## src/rtl/uart_tx_queue.sv

```systemverilog
// Byte FIFO plus one-frame-at-a-time dispatcher in front of the UART transmitter.
// Optional macro UART_TXQ_OVF_STICKY_EN makes overflow sticky until i_ovf_clr.
module uart_tx_queue #(
  parameter int DEPTH     = 16,
  parameter int AW        = 4,
  parameter int GAP_TICKS = 2
) (
  input  logic          clk,
  input  logic          rst,
  input  logic          i_tick,
  input  logic          i_wr_en,
  input  logic [7:0]    i_wr_data,
  output logic          o_full,
  output logic          o_empty,
  output logic [AW:0]   o_level,
  output logic          o_overflow,
  input  logic          i_ovf_clr,
  output logic          o_tx_start,
  output logic [7:0]    o_tx_data,
  input  logic          i_tx_busy,
  output logic [1:0]    o_state
);

  localparam int GW = (GAP_TICKS > 1) ? $clog2(GAP_TICKS) : 1;

  // Handshake: o_tx_start rises with a new byte on o_tx_data and holds both
  // until i_tx_busy is seen high; the next frame waits for i_tx_busy low plus
  // GAP_TICKS tick pulses.
  typedef enum logic [1:0] {S_IDLE, S_ISSUE, S_WAIT_DONE, S_GAP} state_t;

  state_t        r_state;
  state_t        w_state_nxt;
  logic [7:0]    r_mem [DEPTH];
  logic [AW-1:0] r_wr_ptr;
  logic [AW-1:0] r_rd_ptr;
  logic [AW:0]   r_level;
  logic [AW:0]   w_level_nxt;
  logic          r_full;
  logic          r_empty;
  logic [7:0]    r_tx_data;
  logic          r_ovf;
  logic [GW-1:0] r_gap_cnt;
  logic          w_pop;
  logic          w_push;
  logic          w_drop;

  assign w_pop  = (r_state == S_IDLE) & ~r_empty & ~i_tx_busy;
  assign w_push = i_wr_en & (~r_full | w_pop);
  assign w_drop = i_wr_en & r_full & ~w_pop;

  always_comb begin
    w_level_nxt = r_level;
    if (w_push && !w_pop)
      w_level_nxt = r_level + (AW+1)'(1);
    else if (w_pop && !w_push)
      w_level_nxt = r_level - (AW+1)'(1);
  end

  // A push into a full queue during a pop writes the slot being read; the
  // read sees the old byte because both happen on the same edge.
  always_ff @(posedge clk) begin
    if (w_push)
      r_mem[r_wr_ptr] <= i_wr_data;
  end

  always_ff @(posedge clk) begin
    if (rst) begin
      r_wr_ptr  <= '0;
      r_rd_ptr  <= '0;
      r_level   <= '0;
      r_full    <= 1'b0;
      r_empty   <= 1'b1;
      r_tx_data <= 8'h00;
    end else begin
      if (w_push)
        r_wr_ptr <= r_wr_ptr + AW'(1);
      if (w_pop) begin
        r_tx_data <= r_mem[r_rd_ptr];
        r_rd_ptr  <= r_rd_ptr + AW'(1);
      end
      r_level <= w_level_nxt;
      r_full  <= (w_level_nxt == (AW+1)'(DEPTH));
      r_empty <= (w_level_nxt == '0);
    end
  end

  always_ff @(posedge clk) begin
    if (rst)
      r_state <= S_IDLE;
    else
      r_state <= w_state_nxt;
  end

  always_comb begin
    w_state_nxt = r_state;
    case (r_state)
      S_IDLE:      if (w_pop) w_state_nxt = S_ISSUE;
      S_ISSUE:     if (i_tx_busy) w_state_nxt = S_WAIT_DONE;
      S_WAIT_DONE: if (!i_tx_busy) w_state_nxt = (GAP_TICKS == 0) ? S_IDLE : S_GAP;
      S_GAP:       if (i_tick && r_gap_cnt == GW'(GAP_TICKS - 1)) w_state_nxt = S_IDLE;
      default:     w_state_nxt = S_IDLE;
    endcase
  end

  always_comb begin
    o_tx_start = (r_state == S_ISSUE);
    o_state    = r_state;
    o_tx_data  = r_tx_data;
    o_level    = r_level;
    o_full     = r_full;
    o_empty    = r_empty;
    o_overflow = r_ovf;
  end

  always_ff @(posedge clk) begin
    if (rst)
      r_gap_cnt <= '0;
    else if (r_state == S_WAIT_DONE && !i_tx_busy)
      r_gap_cnt <= '0;
    else if (r_state == S_GAP && i_tick)
      r_gap_cnt <= r_gap_cnt + GW'(1);
  end

`ifdef UART_TXQ_OVF_STICKY_EN
  // A drop in the same cycle as a clear keeps the flag set.
  always_ff @(posedge clk) begin
    if (rst)
      r_ovf <= 1'b0;
    else if (w_drop)
      r_ovf <= 1'b1;
    else if (i_ovf_clr)
      r_ovf <= 1'b0;
  end
`else
  logic w_unused_ovf_clr;
  assign w_unused_ovf_clr = i_ovf_clr;

  always_ff @(posedge clk) begin
    if (rst)
      r_ovf <= 1'b0;
    else
      r_ovf <= w_drop;
  end
`endif

endmodule

```

## config.mk

```make
export PLATFORM = asap7
export DESIGN_NAME = uart_tx_queue
export DESIGN_NICKNAME = d
export VERILOG_FILES = /design/src/rtl/uart_tx_queue.sv
export SDC_FILE = /design/constraint.sdc
export NUM_CORES = 1
export LEC_CHECK = 0
export BUFFER_PORTS_ARGS = -buffer_cell BUFx2_ASAP7_75t_R
export CAP_MARGIN = 25
export CORE_MARGIN = 2
export CORE_UTILIZATION = 55
export CORNER = TC
export CTS_CLUSTER_DIAMETER = 50
export DETAILED_ROUTE_END_ITERATION = 8
export PLACE_DENSITY = 0.78
export SYNTH_ARGS = -nofsm -noshare
export SYNTH_HDL_FRONTEND = slang
export SYNTH_SLANG_ARGS = --single-unit
```

## constraint.sdc

```tcl
# times in ps, capacitances in fF
create_clock -name clk -period 313 [get_ports clk]
set_input_delay 15.65 -clock clk [delete_from_list [all_inputs] [get_ports clk]]
set_output_delay 15.65 -clock clk [all_outputs]
set_load 2 [all_outputs]
```

=== Yosys cells after proc, flatten, opt, wreduce, memory -nomap -nowiden ===
Memories as Yosys holds them, arrays and structs flattened. A register that Yosys moved wholly into a read port is not among the register bits.
Index checks and enable logic that the tools add are counted.

* Bits in registers: 19
* Latch bits: 0
* RAM bits: 128
* ROM bits: 0
* Input port bits: 14
* Output and inout port bits: 19
* Word-level logic and storage cells: 53
* Memories: 1

{| class="wikitable"
|+ Memories
! memory !! words !! bits a word !! rd ports !! clocked after memory_dff !! wr ports !! RTL line !! text
|-
| r_mem || 16 || 8 || 1 || 1 || 1 || 33 || <nowiki>logic [7:0] r_mem [DEPTH];</nowiki>
|}

* Add/subtract/negate cells: 5
* Multiply operators: 0
* Divide/modulo/power cells: 0
* $lt $le $gt $ge: 0
* Equality and inequality tests: 8
* Shifts and indexed selects: 0
* Mux-type cells: 9
* Bitwise operators: 10
* Reduce and logical (&&, ||, !) cells: 12

{| class="wikitable"
|+ Operators with widths
! kind !! number
|-
| 5-bit 2-to-1 mux || 2
|-
| 4-bit by 1-bit adder with 4-bit output (second input constant) || 2
|-
| 2-bit 2-to-1 mux || 4
|-
| 2-bit case mux with 4 select lines || 1
|-
| 2-bit != test (second input constant) || 3
|-
| 5-bit by 1-bit adder with 5-bit output (second input constant) || 1
|-
| 1-bit bitwise AND || 5
|-
| 5-bit == test (second input constant) || 1
|-
| 1-bit logical AND || 5
|-
| 5-bit logical NOT || 1
|-
| 5-bit by 1-bit subtractor with 5-bit output (second input constant) || 1
|-
| 2-bit == test (second input constant) || 2
|-
| 1-bit inverter || 4
|-
| 4-bit AND reduction || 1
|-
| 1-bit logical NOT || 3
|-
| 2-bit by 1-bit == test with 1-bit output (second input constant) || 1
|-
| 2-bit logical NOT || 1
|-
| 1-bit 2-to-1 mux || 2
|-
| 2-bit by 1-bit != test with 1-bit output (second input constant) || 1
|-
| 2-bit OR reduction || 1
|-
| 1-bit adder (second input constant) || 1
|-
| 1-bit OR || 1
|}

=== Depth between registers and ports, before layout ===
* Depth in word-level cells: 10
* Gate-level depth with buffers: 9
* Depth with buffers taken out: 5

=== Worst setup path after synthesis ===
No wires, ideal clock.

* Path kind: reg2reg
* Start: register r_full, in the netlist o_full
* End: memory r_mem[12][5]
* Library setup time: 18.0 ps
* Arrival: 264.6 ps
* Data required time: 295.0 ps
* Slack: 30.4 ps
* Cell stages (with the launch flop): 9
* Buffers on the path: 3
* Period minus slack after synthesis: 282.6 ps
* Cell sequence: DFFHQNx1 > INVx6 > OA31x2 > BUFx6f > OR4x1 > BUFx6f > BUFx12f > NAND2x1 > OA21x2

* Cells in the longest elaborated chain, start to end: 5

{| class="wikitable"
|+ Ends and longest elaborated chain
! what !! RTL line !! text
|-
| from (decl) || 38 || <nowiki>logic r_full;</nowiki>
|-
| from (signal assigned) || 82 || <nowiki>r_full <= (w_level_nxt == (AW+1)'(DEPTH));</nowiki>
|-
| 1-bit inverter || 48 || <nowiki>assign w_push = i_wr_en & (~r_full | w_pop);</nowiki>
|-
| 1-bit OR || 48 ||
|-
| 1-bit bitwise AND || 48 ||
|-
| 1-bit 2-to-1 mux || 62 || <nowiki>if (w_push)</nowiki>
|-
| 1-bit 2-to-1 mux (implied by the code) || 63 || <nowiki>r_mem[r_wr_ptr] <= i_wr_data;</nowiki>
|-
| to (decl) || 33 ||
|}

No other way between the ends.

=== Worst setup path in the final report ===
* Start: register r_state[0], in the netlist o_state[0]
* End: register r_wr_ptr[3]

* Cells in the longest elaborated chain, start to end: 5

{| class="wikitable"
|+ Ends and longest elaborated chain
! what !! RTL line !! text
|-
| from (decl) || 31 || <nowiki>state_t r_state;</nowiki>
|-
| from (signal assigned) || 91 || <nowiki>r_state <= w_state_nxt;</nowiki>
|-
| 2-bit logical NOT || 47 || <nowiki>assign w_pop = (r_state == S_IDLE) & ~r_empty & ~i_tx_busy;</nowiki>
|-
| 1-bit bitwise AND (2 in a row) || 47 ||
|-
| 1-bit OR || 48 ||
|-
| 1-bit bitwise AND || 48 ||
|-
| to (signal assigned) || 76 || <nowiki>r_wr_ptr <= r_wr_ptr + AW'(1);</nowiki>
|-
| to (decl) || 34 || <nowiki>logic [AW-1:0] r_wr_ptr;</nowiki>
|}

No other way between the ends.
A chain may end at the register's enable or synchronous reset.

==> metrics.log <==
INFO  metric grt.total_usage = approximately 7.6%
INFO  metric row_count = 52
INFO  metric synth.cell_area = 112.2 um^2
INFO  metric post-route-period-util = between 90% and 100%
INFO  metric area_growth_syn_to_layout = 7.874%
INFO  metric max-clock-path-buffers = 2
INFO  metric slew_viol_final = 0
INFO  metric finalPower = 1.722 mW
INFO  metric tritoncts = built
INFO  metric synth.cells.most_frequent = 191 x NAND2x1_ASAP7_75t_R, 155 x DFFHQNx1_ASAP7_75t_R, 127 x OA21x2_ASAP7_75t_R, 93 x INVx1_ASAP7_75t_R, 67 x OA211x2_ASAP7_75t_R
INFO  metric initial_utilization = 56.28%
INFO  metric synth.area.top_cells = DFFHQNx1_ASAP7_75t_R 40%, NAND2x1_ASAP7_75t_R 15%, OA21x2_ASAP7_75t_R 12%
INFO  metric synth.distinct_cells = 32
INFO  metric ys.warnings.count = 1
INFO  metric p_per_area = 14230 nW/um^2
INFO  metric cts.repair_timing.setup_buffer_count = 0
INFO  metric worst_ep_arrival_time = 364 ps
INFO  metric maxClockFrequency = 3417 MHz
INFO  metric clkSlewWorstSetupHoldPaths = 16 ps
INFO  metric synthesis.area_per_instance = approximately 0.13 um^2
INFO  metric pin_count = 33
INFO  metric synth-async-reset-ratio = 0%
INFO  metric synth_fp_nets = 893
INFO  metric tns = 0 ps
INFO  metric die_width = 18.28 um
INFO  metric critical_path.endpoint_type = register
INFO  metric postSynth.topFlopCell = DFFHQNx1_ASAP7_75t_R
INFO  metric die_h = 18.28 um
INFO  metric cts-buffers-inserted = 17
INFO  metric wire_length_of_the_first_global_routing_pass = 3359 um
INFO  metric wl_per_cell = around 2.1 um
INFO  metric gpl.final_weighted_congestion = approximately 0.54
INFO  metric critical_path_class = register to register
INFO  metric timing.critical_path.from_type = register
INFO  metric largest_net_degree_at_the_start_of_global_routing = 65
INFO  metric place.port_buffers = 31
INFO  metric routed_wire_length = 2122 um
INFO  metric power_leakage = 110.0 nW
INFO  metric cts_num_sinks = ~160
INFO  metric hold_path_class = primary input to register
INFO  metric synthesis.instances = 879
INFO  metric sequential_fraction_of_the_synthesis_area = 40.28%
INFO  metric worst_pin_slew = 131.9 ps
INFO  metric slew_headroom = 58.80%
INFO  metric routed_via_density = ~7.5
INFO  metric synthesis_stage_register_bit_count = 155
INFO  metric first_global_vias = 6651
INFO  metric layout.core_utilization = 60.71%
INFO  metric grt_setup_unrepaired = false
INFO  metric clock_tree.root_cell = BUFx4_ASAP7_75t_R
INFO  metric finish.net_count = 931
INFO  metric insertion_delay = between 80 and 90 ps
INFO  metric n_antenna_cell = 0
INFO  metric setup.reg_to_reg.worst_slack = 20 ps
INFO  metric cp_max_fo = 10
INFO  metric layout-drive-gt1-share = between 30% and 40%
INFO  metric max_cap_viol_count = 0
INFO  metric grt.overflow.total = 0
INFO  metric post-synth-top-area-cell = DFFHQNx1_ASAP7_75t_R
INFO  metric dpl.hpwl = 1359 um
INFO  metric report.final.hold_viol_count = 0
INFO  metric route.vias.total = 7700
INFO  metric fill_cells = 1061
INFO  metric placeable_core_region = 199.4 um^2
INFO  metric final_antenna_net_count = 0
INFO  metric drt-pass1-iter-count = 4
INFO  metric run_status = complete, no violations
INFO  metric route.detailed.drc = 0
INFO  metric irDropWorstVdd = 4.778 mV
INFO  metric finalSetupViolations = 0
INFO  metric worstPathRequired = between 300 and 400 ps
INFO  metric floorplan.die_area = 334.3 um^2
INFO  metric synth_most_common_cell = NAND2x1_ASAP7_75t_R
INFO  metric clock_tree.htree_level_count = 4
INFO  metric finalWorstPathRequiredPeriod = 292.6 ps
INFO  metric synthDominantCellAreaShare = 40.28%
INFO  metric drt_iter0_drcs = 209
INFO  metric finalClockSkew = 5.800 ps
==> critical path, cell delays in order, from the launching register on <==
cell and delay, ps:
DFFHQNx1_ASAP7_75t_R 75, BUFx3_ASAP7_75t_R 37, AO31x2_ASAP7_75t_R 30, AND5x2_ASAP7_75t_R 56, NAND2x1_ASAP7_75t_R 38, AOI21x1_ASAP7_75t_R 18, BUFx2_ASAP7_75t_R 21
==> cells by family after synthesis <==
family / after synthesis / share of synthesized area [%]
simple gates: 322 / 25.87
xor+xnor: 5 / 0.7146
flops: 155 / 40.28
buf+inv: 168 / 10.52
compound gates: 229 / 22.62
==> per-layer routing <==
| metal | GRT usage (%) | vias up | wire length [um] |
|---|---|---|---|
| M7 | 0.1504 | - | 4 |
| M5 | 1.953 | 3 | 35 |
| M2 | 18.38 | 4250 | 876 |
| M1 | - | 3024 | - |
| M4 | 1.623 | 44 | 175 |
| M6 | 0 | 2 | 1 |
| M3 | 14.99 | 377 | 1027 |
==> flip-flops by register name, indices dropped and copies added (netlist names) <==
| name | flops |
|---|---|
| o_state | 2 |
| o_empty | 1 |
| o_overflow | 1 |
| o_tx_data | 8 |
| o_full | 1 |
| r_wr_ptr | 4 |
| r_gap_cnt | 1 |
| o_level | 5 |
| r_rd_ptr | 4 |
| r_mem | 128 |
==> layout by cell type (no fill, tap or decap), drive strengths merged, types with 2 or more instances in the layout <==
master  count
AO21       16
INV       100
OR2         3
DFFHQN    155
AND4       12
OR4        23
NOR2        9
OA21      127
AO221       7
AND5        3
OA31        2
OR3        41
NAND2     191
AND3       26
XNOR2       5
AND2       14
OA211      67
AOI21       2
BUF       118
AO31        4
==> repair_timing <==
action	in CTS	in global routing
endpoints found under the setup margin	0	0
endpoints found under the hold margin	134	10
gates resized for setup	0	0
hold buffers	30	3
==> layout make-up <==
| class | count | area, um^2 | share of cell area (%) |
|---|---|---|---|
| inverter | 95 | 4.330 | 3.577 |
| clock inverter | 5 | 0.4228 | 0.3493 |
| tap | 104 | 3.033 | 2.505 |
| sequential | 155 | 45.23 | 37.36 |
| clock buffer | 26 | 5.599 | 4.625 |
| timing repair buffer | 92 | 7.232 | 5.974 |
| multi-input combinational | 556 | 55.21 | 45.61 |
==> stage by stage <==
step                      setup WS, ps  hold WS (ps)  cell area [um^2]  instances
final                            20.39         6.469             121.1       1033
after global routing             12.30         5.131             121.1       1033
after CTS                        22.91        0.8454             120.8       1030
after detailed placement         24.62         49.13             112.6        969
after global placement           26.18         47.87             112.6        969
after floorplan                  30.41         17.50             112.2        879
==> worst paths after layout <==
kind,start,end,depth (start not counted)
setup / recovery,o_state[0],r_wr_ptr[3],6
hold / removal,i_tick,r_gap_cnt,5
hold reg to reg,r_mem[13][5],r_mem[13][5],2
setup reg to reg,o_state[0],r_wr_ptr[3],6
==> power breakdown <==
part           switching (mW)  internal, mW
clock network           0.229         0.380
logic                   0.155         0.204
registers              0.0571         0.697
Power figures use the tool's default switching activity.
